**config.mk**
```make
export PLATFORM = ihp-sg13g2
export DESIGN_NAME = amiga_daug_dram_ctrl
export DESIGN_NICKNAME = d
export VERILOG_FILES = /design/src/rtl/amiga_daug_dram_ctrl.sv
export SDC_FILE = /design/constraint.sdc
export NUM_CORES = 1
export LEC_CHECK = 0
export ABC_CLOCK_PERIOD_IN_PS = 1700
export BUFFER_PORTS_ARGS = -buffer_cell sg13g2_buf_2
export CAP_MARGIN = 20
export CORE_MARGIN = 25
export CORE_UTILIZATION = 57
export DETAILED_ROUTE_END_ITERATION = 10
export GPL_ROUTABILITY_DRIVEN = 0
export PLACE_DENSITY = 0.87
export SLEW_MARGIN = 20
export SYNTH_ARGS = -nofsm -noshare
export SYNTH_HDL_FRONTEND = slang
export SYNTH_SLANG_ARGS = --single-unit
```
**constraint.sdc**
```tcl
create_clock -name CLK -period 1.7 [get_ports CLK]
set_input_delay 0.17 -clock CLK [delete_from_list [all_inputs] [get_ports CLK]]
set_output_delay 0.17 -clock CLK [all_outputs]
set_load 0.02 [all_outputs]
```
**src/rtl/amiga_daug_dram_ctrl.sv**
```systemverilog
// rtl/amiga_daug_dram_ctrl.sv - 68000-bus DRAM controller: banked RAS/CAS, muxed address, CBR refresh, write-protect latch
module amiga_daug_dram_ctrl #(
    parameter int ADDR_W      = 23,
    parameter int ROW_W       = 8,
    parameter int BANK_W      = 1,
    parameter int BASE        = 'h3F,
    parameter int REFRESH_DIV = 64,
    parameter int RAS_CYC     = 2,
    parameter int CAS_CYC     = 2,
    parameter int PRE_CYC     = 2,
    localparam int NBANKS     = 2 ** BANK_W
) (
    input  logic              CLK,
    input  logic              _RST,
    input  logic [ADDR_W:1]   A,
    input  logic              _AS,
    input  logic              _UDS,
    input  logic              _LDS,
    input  logic              _PRW,
    input  logic              WP_SET,
    output logic [ROW_W-1:0]  DRAM_A,
    output logic [NBANKS-1:0] _RAS,
    output logic              _CASU,
    output logic              _CASL,
    output logic              _WE,
    output logic              _DTACK,
    output logic              _DBUF_OE,
    output logic              DBUF_DIR,
    output logic              _WPRO
);
    localparam int TAG_W = ADDR_W - 2 * ROW_W - BANK_W;
    localparam int TMR_W = $clog2(RAS_CYC + CAS_CYC + PRE_CYC + 1);
    localparam int CNT_W = $clog2(REFRESH_DIV);

    typedef enum logic [2:0] {
        S_IDLE, S_ROW, S_COL, S_ACK, S_PRE, S_REF_CAS, S_REF_RAS
    } state_t;

    state_t             state_q, state_d;
    logic [TMR_W-1:0]   tmr_q, tmr_d;
    logic [CNT_W-1:0]   ref_cnt_q, ref_cnt_d;
    logic               ref_pend_q, ref_pend_d;
    logic               wp_q, wp_d;
    logic [ROW_W-1:0]   row_q, row_d, col_q, col_d;
    logic [BANK_W-1:0]  bank_q, bank_d;
    logic               uds_q, uds_d, lds_q, lds_d, prw_q, prw_d;
    logic               inh_q, inh_d;

    logic [TAG_W-1:0]   tag;
    logic               req, ref_tick;
    logic [NBANKS-1:0]  bank_ras;

    assign tag      = A[ADDR_W:2*ROW_W+BANK_W+1];
    assign req      = !_AS && (tag == TAG_W'(BASE)) && (!_UDS || !_LDS);
    assign ref_tick = (ref_cnt_q == '0);
    assign bank_ras = ~(NBANKS'(1) << bank_q);
    assign _WPRO    = ~wp_q;

    always_comb begin
        state_d    = state_q;
        tmr_d      = (tmr_q != '0) ? tmr_q - TMR_W'(1) : '0;
        ref_cnt_d  = ref_tick ? CNT_W'(REFRESH_DIV - 1) : ref_cnt_q - CNT_W'(1);
        // A tick landing while REF_CAS consumes the request still wins, so none is lost.
        ref_pend_d = ref_tick || (ref_pend_q && state_q != S_REF_CAS);
        wp_d       = wp_q || WP_SET;
        row_d      = row_q;
        col_d      = col_q;
        bank_d     = bank_q;
        uds_d      = uds_q;
        lds_d      = lds_q;
        prw_d      = prw_q;
        inh_d      = inh_q;

        DRAM_A     = '0;
        _RAS       = '1;
        _CASU      = 1'b1;
        _CASL      = 1'b1;
        _WE        = 1'b1;
        _DTACK     = 1'b1;
        _DBUF_OE   = 1'b1;
        DBUF_DIR   = 1'b0;

        unique case (state_q)
            S_IDLE: begin
                if (ref_pend_q) begin
                    state_d = S_REF_CAS;
                end else if (req) begin
                    state_d = S_ROW;
                    tmr_d   = TMR_W'(RAS_CYC - 1);
                    col_d   = A[ROW_W:1];
                    row_d   = A[2*ROW_W:ROW_W+1];
                    bank_d  = A[2*ROW_W+BANK_W:2*ROW_W+1];
                    uds_d   = _UDS;
                    lds_d   = _LDS;
                    prw_d   = _PRW;
                    // Protected writes run full timing but never strobe CAS or WE.
                    inh_d   = wp_q && !_PRW;
                end
            end
            S_ROW: begin
                DRAM_A = row_q;
                _RAS   = bank_ras;
                if (tmr_q == '0) begin
                    state_d = S_COL;
                    tmr_d   = TMR_W'(CAS_CYC - 1);
                end
            end
            S_COL, S_ACK: begin
                DRAM_A   = col_q;
                _RAS     = bank_ras;
                _CASU    = uds_q || inh_q;
                _CASL    = lds_q || inh_q;
                _WE      = prw_q || inh_q;
                _DBUF_OE = 1'b0;
                DBUF_DIR = prw_q;
                _DTACK   = (state_q != S_ACK);
                if (state_q == S_COL && tmr_q == '0) begin
                    state_d = S_ACK;
                end else if (state_q == S_ACK && _AS) begin
                    state_d = S_PRE;
                    tmr_d   = TMR_W'(PRE_CYC - 1);
                end
            end
            S_PRE: begin
                if (tmr_q == '0) state_d = S_IDLE;
            end
            S_REF_CAS: begin
                _CASU   = 1'b0;
                _CASL   = 1'b0;
                state_d = S_REF_RAS;
                tmr_d   = TMR_W'(RAS_CYC + CAS_CYC - 1);
            end
            S_REF_RAS: begin
                _RAS  = '0;
                _CASU = 1'b0;
                _CASL = 1'b0;
                if (tmr_q == '0) begin
                    state_d = S_PRE;
                    tmr_d   = TMR_W'(PRE_CYC - 1);
                end
            end
            default: state_d = S_IDLE;
        endcase
    end

    always_ff @(posedge CLK or negedge _RST) begin
        if (!_RST) begin
            state_q    <= S_IDLE;
            tmr_q      <= '0;
            ref_cnt_q  <= CNT_W'(REFRESH_DIV - 1);
            ref_pend_q <= 1'b0;
            wp_q       <= 1'b0;
            row_q      <= '0;
            col_q      <= '0;
            bank_q     <= '0;
            uds_q      <= 1'b1;
            lds_q      <= 1'b1;
            prw_q      <= 1'b1;
            inh_q      <= 1'b0;
        end else begin
            state_q    <= state_d;
            tmr_q      <= tmr_d;
            ref_cnt_q  <= ref_cnt_d;
            ref_pend_q <= ref_pend_d;
            wp_q       <= wp_d;
            row_q      <= row_d;
            col_q      <= col_d;
            bank_q     <= bank_d;
            uds_q      <= uds_d;
            lds_q      <= lds_d;
            prw_q      <= prw_d;
            inh_q      <= inh_d;
        end
    end
endmodule
```
==> results of run 1 <==
==> per-layer routing <==
layer,GRT usage,routed length (um),share of wire
Metal3,0.0855,2580,0.42
Metal5,0,0,0
Metal2,0.143,3350,0.55
Metal4,0.000297,194,0.032
==> cells by family (layout without fill, tap and decap cells) <==
logic type,Yosys count,in the layout
xor gates and xnor gates,5,5
muxes,16,16
and+or+nand+nor,59,59
buffers and inverters,17,83
AOI/OAI and AO/OA,38,38
DFF,35,35
==> synth_stat cells, drive strengths merged <==
| cell | count | area [sq um] |
|---|---|---|
| and2 | 2 | 18.1 |
| a21oi | 9 | 81.6 |
| buf | 8 | 151 |
| nor3 | 6 | 54.4 |
| xor2 | 1 | 14.5 |
| a21o | 3 | 38.1 |
| nand4 | 2 | 21.8 |
| or3 | 1 | 12.7 |
| or2 | 3 | 27.2 |
| nand2 | 13 | 94.3 |
| nand3 | 4 | 36.3 |
| xnor2 | 4 | 58.1 |
| inv | 9 | 49.0 |
| mux2 | 16 | 298 |
| a22oi | 10 | 108 |
| nor2b | 5 | 49.0 |
| nand3b | 2 | 25.4 |
| dfrbpq | 35 | 1710 |
| o21ai | 16 | 145 |
| nor4 | 2 | 21.8 |
| nor2 | 19 | 138 |
==> final cells by class <==
cell class                      count  area, sq um  share of cell area
Sequential cell                    35         1710               0.465
Multi-Input combinational cell    118         1250               0.338
Timing Repair Buffer               60          519               0.141
Clock buffer                        9          131              0.0354
Inverter                            9         49.0              0.0133
Clock inverter                      5         27.2             0.00738
==> power by group <==
part | switching, W | internal, W
sequential | 0.0000570 | 0.00125
clock | 0.000190 | 0.000202
combinational | 0.000383 | 0.000219
total | 0.000630 | 0.00167
==> registers in the layout (all words and copies together) (netlist names) <==
name and cells:
ref_cnt_q 6, prw_q 1, lds_q 1, tmr_q 3, bank_q 1, wp_q 1
inh_q 1, uds_q 1, row_q 8, state_q 3, col_q 8, ref_pend_q 1
==> worst max path at each step <==
stage / from / slack, ns / cells past startpoint / to
6_report: state_q[0] / 0.23 / 6 / DRAM_A[6]
3_5_place_dp: state_q[0] / 0.39 / 6 / DRAM_A[6]
5_1_grt: state_q[0] / 0.14 / 6 / DRAM_A[6]
3_3_place_gp: state_q[0] / 0.46 / 6 / DRAM_A[4]
2_1_floorplan: A[20] / 0.70 / 6 / row_q[0]
4_1_cts: state_q[0] / 0.11 / 6 / DRAM_A[6]
==> metrics by stage <==
| step | hold WS, ns | utilization |
|---|---|---|
| 2_1_floorplan | 0.251 | - |
| 3_3_place_gp | 0.270 | 0.664 |
| 3_5_place_dp | 0.275 | 0.664 |
| 4_1_cts | 0.0923 | 0.694 |
| 5_1_grt | 0.0896 | 0.694 |
| 6_report | 0.0984 | 0.694 |
==> critical path: stages (launching register included) <==
cell and delay, ns:
dfrbpq_1 0.26, buf_1 0.17, inv_1 0.13, nor2_2 0.18, a22oi_1 0.09, nor2_1 0.11
buf_2 0.14
==> layout by cell type, fill, tap and decap left out <==
cell type | synthesis | layout
a21o_1 | 3 | 3
a21oi_1 | 9 | 9
a22oi_1 | 10 | 10
and2_1 | 2 | 2
buf_1 | 5 | 14
buf_2 | 0 | 46
buf_4 | 0 | 9
dfrbpq_1 | 35 | 35
inv_1 | 9 | 14
mux2_1 | 12 | 12
mux2_2 | 4 | 4
nand2_1 | 13 | 13
nand3_1 | 4 | 4
nand3b_1 | 2 | 2
nand4_1 | 2 | 2
nor2_1 | 19 | 18
nor2_2 | 0 | 1
nor2b_1 | 4 | 4
nor2b_2 | 1 | 1
nor3_1 | 6 | 6
nor4_1 | 2 | 2
o21ai_1 | 16 | 16
or2_1 | 3 | 3
or3_1 | 1 | 1
xnor2_1 | 4 | 4
xor2_1 | 1 | 1
==> flow_summary.json, run 1 <==
{
  "status": "finished clean",
  "overflow": 0,
  "track_usage": 0.0555,
  "p_leak_nw": 123,
  "dr.first_iter.drc_count": 150,
  "grt_pass1_wl_um": 9530,
  "dpl_worst_slack_ns": 0.386,
  "core_sq_um": 5310,
  "die_area_sq_um": 15500,
  "dp_cells": 222,
  "drv_fanout": 0,
  "final_area_sq_um": 3690,
  "worstPathMaxFanout": 8,
  "place_area_sq_um": 3530,
  "required_ns": 1.53,
  "cts_made_buffers": 9,
  "worst_pin_slew_ns": 0.333,
  "clkTransAtPathRegs_ns": 0.04,
  "ctsHoldBuffers": 0,
  "min_path_cells": 2,
  "power.total_w": 0.00230,
  "die_width_um": 124,
  "antenna_found_initial": 0,
  "synth-simple-area-share": 0.158,
  "fmax_mhz": 680,
  "ioPinCount": 47,
  "max-cap-violations": 0,
  "cts-root-buf": "buf_4",
  "holdCritPathClass": "input port to flop",
  "start_kind": "flop",
  "max_slew_margin": 0.867,
  "final_max_slew_viol_count": 0,
  "peakVddDrop_mv": 5.78,
  "clkSinkCount": 35,
  "power_density_nw_per_um2": 624,
  "fin_cells": 236,
  "fillers": 259,
  "num_rows": 19,
  "drc": 0,
  "hpwl_um": 4920,
  "syn_inst": 170,
  "finalCritPeriodShare": 0.866,
  "yosysSeqAreaShare": 0.543,
  "synth_comb_area_leader": "simple AND/OR/NAND/NOR gates",
  "initial_utilization": 0.595,
  "routed_wl_um": 6120,
  "synth-compound-area-share": 0.118,
  "tritoncts": "built",
  "layout.nets": 263,
  "postCtsSetupRepairBufs": 0,
  "via_per_inst": 5.92,
  "reg2reg_depth": 6,
  "synth_mux_area_frac": 0.0943,
  "arrival_ns": 1.30,
  "firstDrtPassIters": 4,
  "synth_nets": 200,
  "synthDistinctLibCells": 25,
  "r2r_end": "inh_q",
  "crit_type": "flop to output port",
  "final.setup.worst_slack_ns": 0.228,
  "rrSetupSlack_ns": 0.40,
  "tns_ns": 0,
  "wire_per_inst_um": 25.9,
  "dieHeight_um": 124,
  "hp-start": "_PRW",
  "endpoint_kind": "output port",
  "vias": 1398,
  "r2r-start": "state_q[0]",
  "grt_max_degree": 9,
  "finClkSkew_ns": 0.00584,
  "finalCriticalPeriod_ns": 1.47,
  "synth.avg_cell_area_sq_um": 18.6,
  "diodes": 0,
  "syn_to_final_growth_pct": 16.8,
  "synthXorXnorAreaFrac": 0.0230,
  "portBuffers": 46,
  "htree_levels": 3,
  "grt_pass1_vias": 1457,
  "ys_warn_count": 1,
  "worstSkewPairLatency_ns": 0.22,
  "ys_ff_latch": 35,
  "final_hold_viol_count": 0,
  "syn_area_sq_um": 3160,
  "cts-resized-gates": 0,
  "tap_cells": 0,
  "finalSetupViolations": 0,
  "detail-route-antenna-nets": 0,
  "rsz0062_at_grt": "false",
  "drive_gt1_frac": 0.258,
  "clk_path_buf_depth": 2,
  "hold_end": "prw_q"
}
No activity file was read; power rests on OpenSTA's default activity.
==> run 2: changes to the inputs <==
--- a/config.mk
+++ b/config.mk
@@ -6,13 +6,13 @@
 export NUM_CORES = 1
 export LEC_CHECK = 0
 export ABC_CLOCK_PERIOD_IN_PS = 1700
-export BUFFER_PORTS_ARGS = -buffer_cell sg13g2_buf_2
 export CAP_MARGIN = 20
 export CORE_MARGIN = 25
-export CORE_UTILIZATION = 57
+export CORE_UTILIZATION = 65
 export DETAILED_ROUTE_END_ITERATION = 10
+export DONT_BUFFER_PORTS = 1
 export GPL_ROUTABILITY_DRIVEN = 0
-export PLACE_DENSITY = 0.87
+export PLACE_DENSITY = 0.86
 export SLEW_MARGIN = 20
 export SYNTH_ARGS = -nofsm -noshare
 export SYNTH_HDL_FRONTEND = slang
==> flow_summary.json, run 2 (synthesized netlist as in run 1, its figures left out) <==
{
  "worstSkewPairLatency_ns": 0.24,
  "via_per_inst": 7.12,
  "fmax_mhz": 670,
  "clockPowerShare": 0.140,
  "required_ns": 1.53,
  "finalCritPeriodShare": 0.878,
  "worstPathMaxFanout": 8,
  "firstDrtPassIters": 4,
  "vias": 1353,
  "core_sq_um": 4700,
  "final_cell_mix": "dfrbpq_1 (35), nor2_1 (19), o21ai_1 (16), inv_1 (14), nand2_1 (13)",
  "max-cap-violations": 0,
  "reg.largest.list": "col_q (8), row_q (8), ref_cnt_q (6)",
  "slowest_stage": "nor2_1",
  "holdCritPathClass": "input port to flop",
  "portBuffers": 0,
  "place_area_sq_um": 3100,
  "cts_made_buffers": 9,
  "dr.first_iter.drc_count": 127,
  "routed_wl_um": 6350,
  "final_area_sq_um": 3240,
  "min_path_cells": 1,
  "overflow": 0,
  "drv_fanout": 0,
  "wire_per_inst_um": 33.4,
  "arrival_ns": 1.32,
  "final_max_slew_viol_count": 0,
  "layout.nets": 217,
  "p_sw_frac": 0.286,
  "hp-start": "_PRW",
  "tap_cells": 0,
  "tns_ns": 0,
  "cts-root-buf": "buf_2",
  "drive_gt1_frac": 0.0789,
  "p_switching_w": 0.000610,
  "grt_pass1_vias": 1371,
  "wl_metal4_um": 315,
  "peakVddDrop_mv": 8.16,
  "dieHeight_um": 120,
  "hpwl_um": 4890,
  "postCtsSetupRepairBufs": 0,
  "hold_end": "prw_q",
  "diodes": 0,
  "die_area_sq_um": 14300,
  "crit_type": "flop to output port",
  "reg2reg_depth": 6,
  "status": "finished clean",
  "tritoncts": "built",
  "detail-route-antenna-nets": 0,
  "syn_to_final_growth_pct": 2.53,
  "crit_chain": "inv_1, nor2_1, a22oi_1, nor2_1",
  "final_hold_viol_count": 0,
  "routedLengthmetal2_um": 3380,
  "grt_pass1_wl_um": 9480,
  "antenna_found_initial": 0,
  "layout_commonest_cell": "dfrbpq_1",
  "r2r-start": "state_q[2]",
  "critPathMaxStageDelay_ns": 0.32,
  "wl_metal3_um": 2650,
  "p_comb_frac": 0.251,
  "max_slew_margin": 0.850,
  "endpoint_kind": "output port",
  "finClkSkew_ns": 0.00713,
  "clk_path_buf_depth": 2,
  "drc": 0,
  "p_leak_nw": 109,
  "initial_utilization": 0.671,
  "die_width_um": 120,
  "cts-resized-gates": 0,
  "rrSetupSlack_ns": 0.35,
  "grt_max_degree": 36,
  "clkSinkCount": 35,
  "finalCriticalPeriod_ns": 1.49,
  "num_rows": 18,
  "rsz0062_at_grt": "false",
  "finalSetupViolations": 0,
  "ioPinCount": 47,
  "ctsHoldBuffers": 1,
  "p_int_w": 0.00152,
  "r2r_end": "col_q[6]",
  "worst_pin_slew_ns": 0.375,
  "track_usage": 0.0626,
  "htree_levels": 3,
  "clkTransAtPathRegs_ns": 0.06,
  "power_density_nw_per_um2": 658,
  "path_common_cell": "nor2_1",
  "start_kind": "flop",
  "seqPwrFrac": 0.609
}
run 2: worst max path at each step:
stage / startpoint / endpoint
2_1_floorplan: A[20] / row_q[0]
3_3_place_gp: A[20] / col_q[6]
3_5_place_dp: state_q[2] / row_q[6]
4_1_cts: state_q[0] / DRAM_A[5]
5_1_grt: state_q[0] / DRAM_A[5]
6_report: state_q[0] / DRAM_A[5]
run 2: metal layers:
metal	global-route usage	vias to the layer above	part of all wire
Metal2	0.165	640	0.53
Metal1	-	652	-
Metal5	0	-	0.00031
Metal4	0.00232	2	0.050
Metal3	0.0922	59	0.42
run 2: area by class of cell:
type / count / area, sq um
fillers: 214 / 1470
multi-input cells: 118 / 1240
clock inverters: 5 / 27.2
flip-flops and latches: 35 / 1710
clock buffers: 9 / 81.6
inverters: 9 / 49.0
repair buffers: 14 / 122
run 2: power groups by stage:
stage / sequential [W] / combinational [W] / clock [W]
3_3_place_gp: 0.00131 / 0.000487 / 0
6_report: 0.00130 / 0.000535 / 0.000298
5_1_grt: 0.00131 / 0.000585 / 0.000331
3_5_place_dp: 0.00131 / 0.000517 / 0
4_1_cts: 0.00130 / 0.000528 / 0.000302
2_1_floorplan: 0.00130 / 0.000391 / 0
run 2: critical path, delay by kind of cell, from the launching register on:
| family | cells | cell delay, ns |
|---|---|---|
| and+or+nand+nor | 2 | 0.57 |
| DFF | 1 | 0.25 |
| buffers and inverters | 1 | 0.11 |
| AOI/OAI and AO/OA | 1 | 0.16 |
run 2: metrics by stage:
stage | worst slack [ns] | hold slack [ns] | cells | util | total power [W]
after global routing | 0.122 | 0.000320 | 190 | 0.688 | 0.00222
after CTS | 0.230 | 0.0111 | 189 | 0.685 | 0.00213
after floorplan | 0.703 | 0.251 | 170 | - | 0.00169
final | 0.207 | 0.0153 | 190 | 0.688 | 0.00213
after global placement | 0.459 | 0.256 | 174 | 0.658 | 0.00179
after detailed placement | 0.403 | 0.255 | 174 | 0.658 | 0.00183
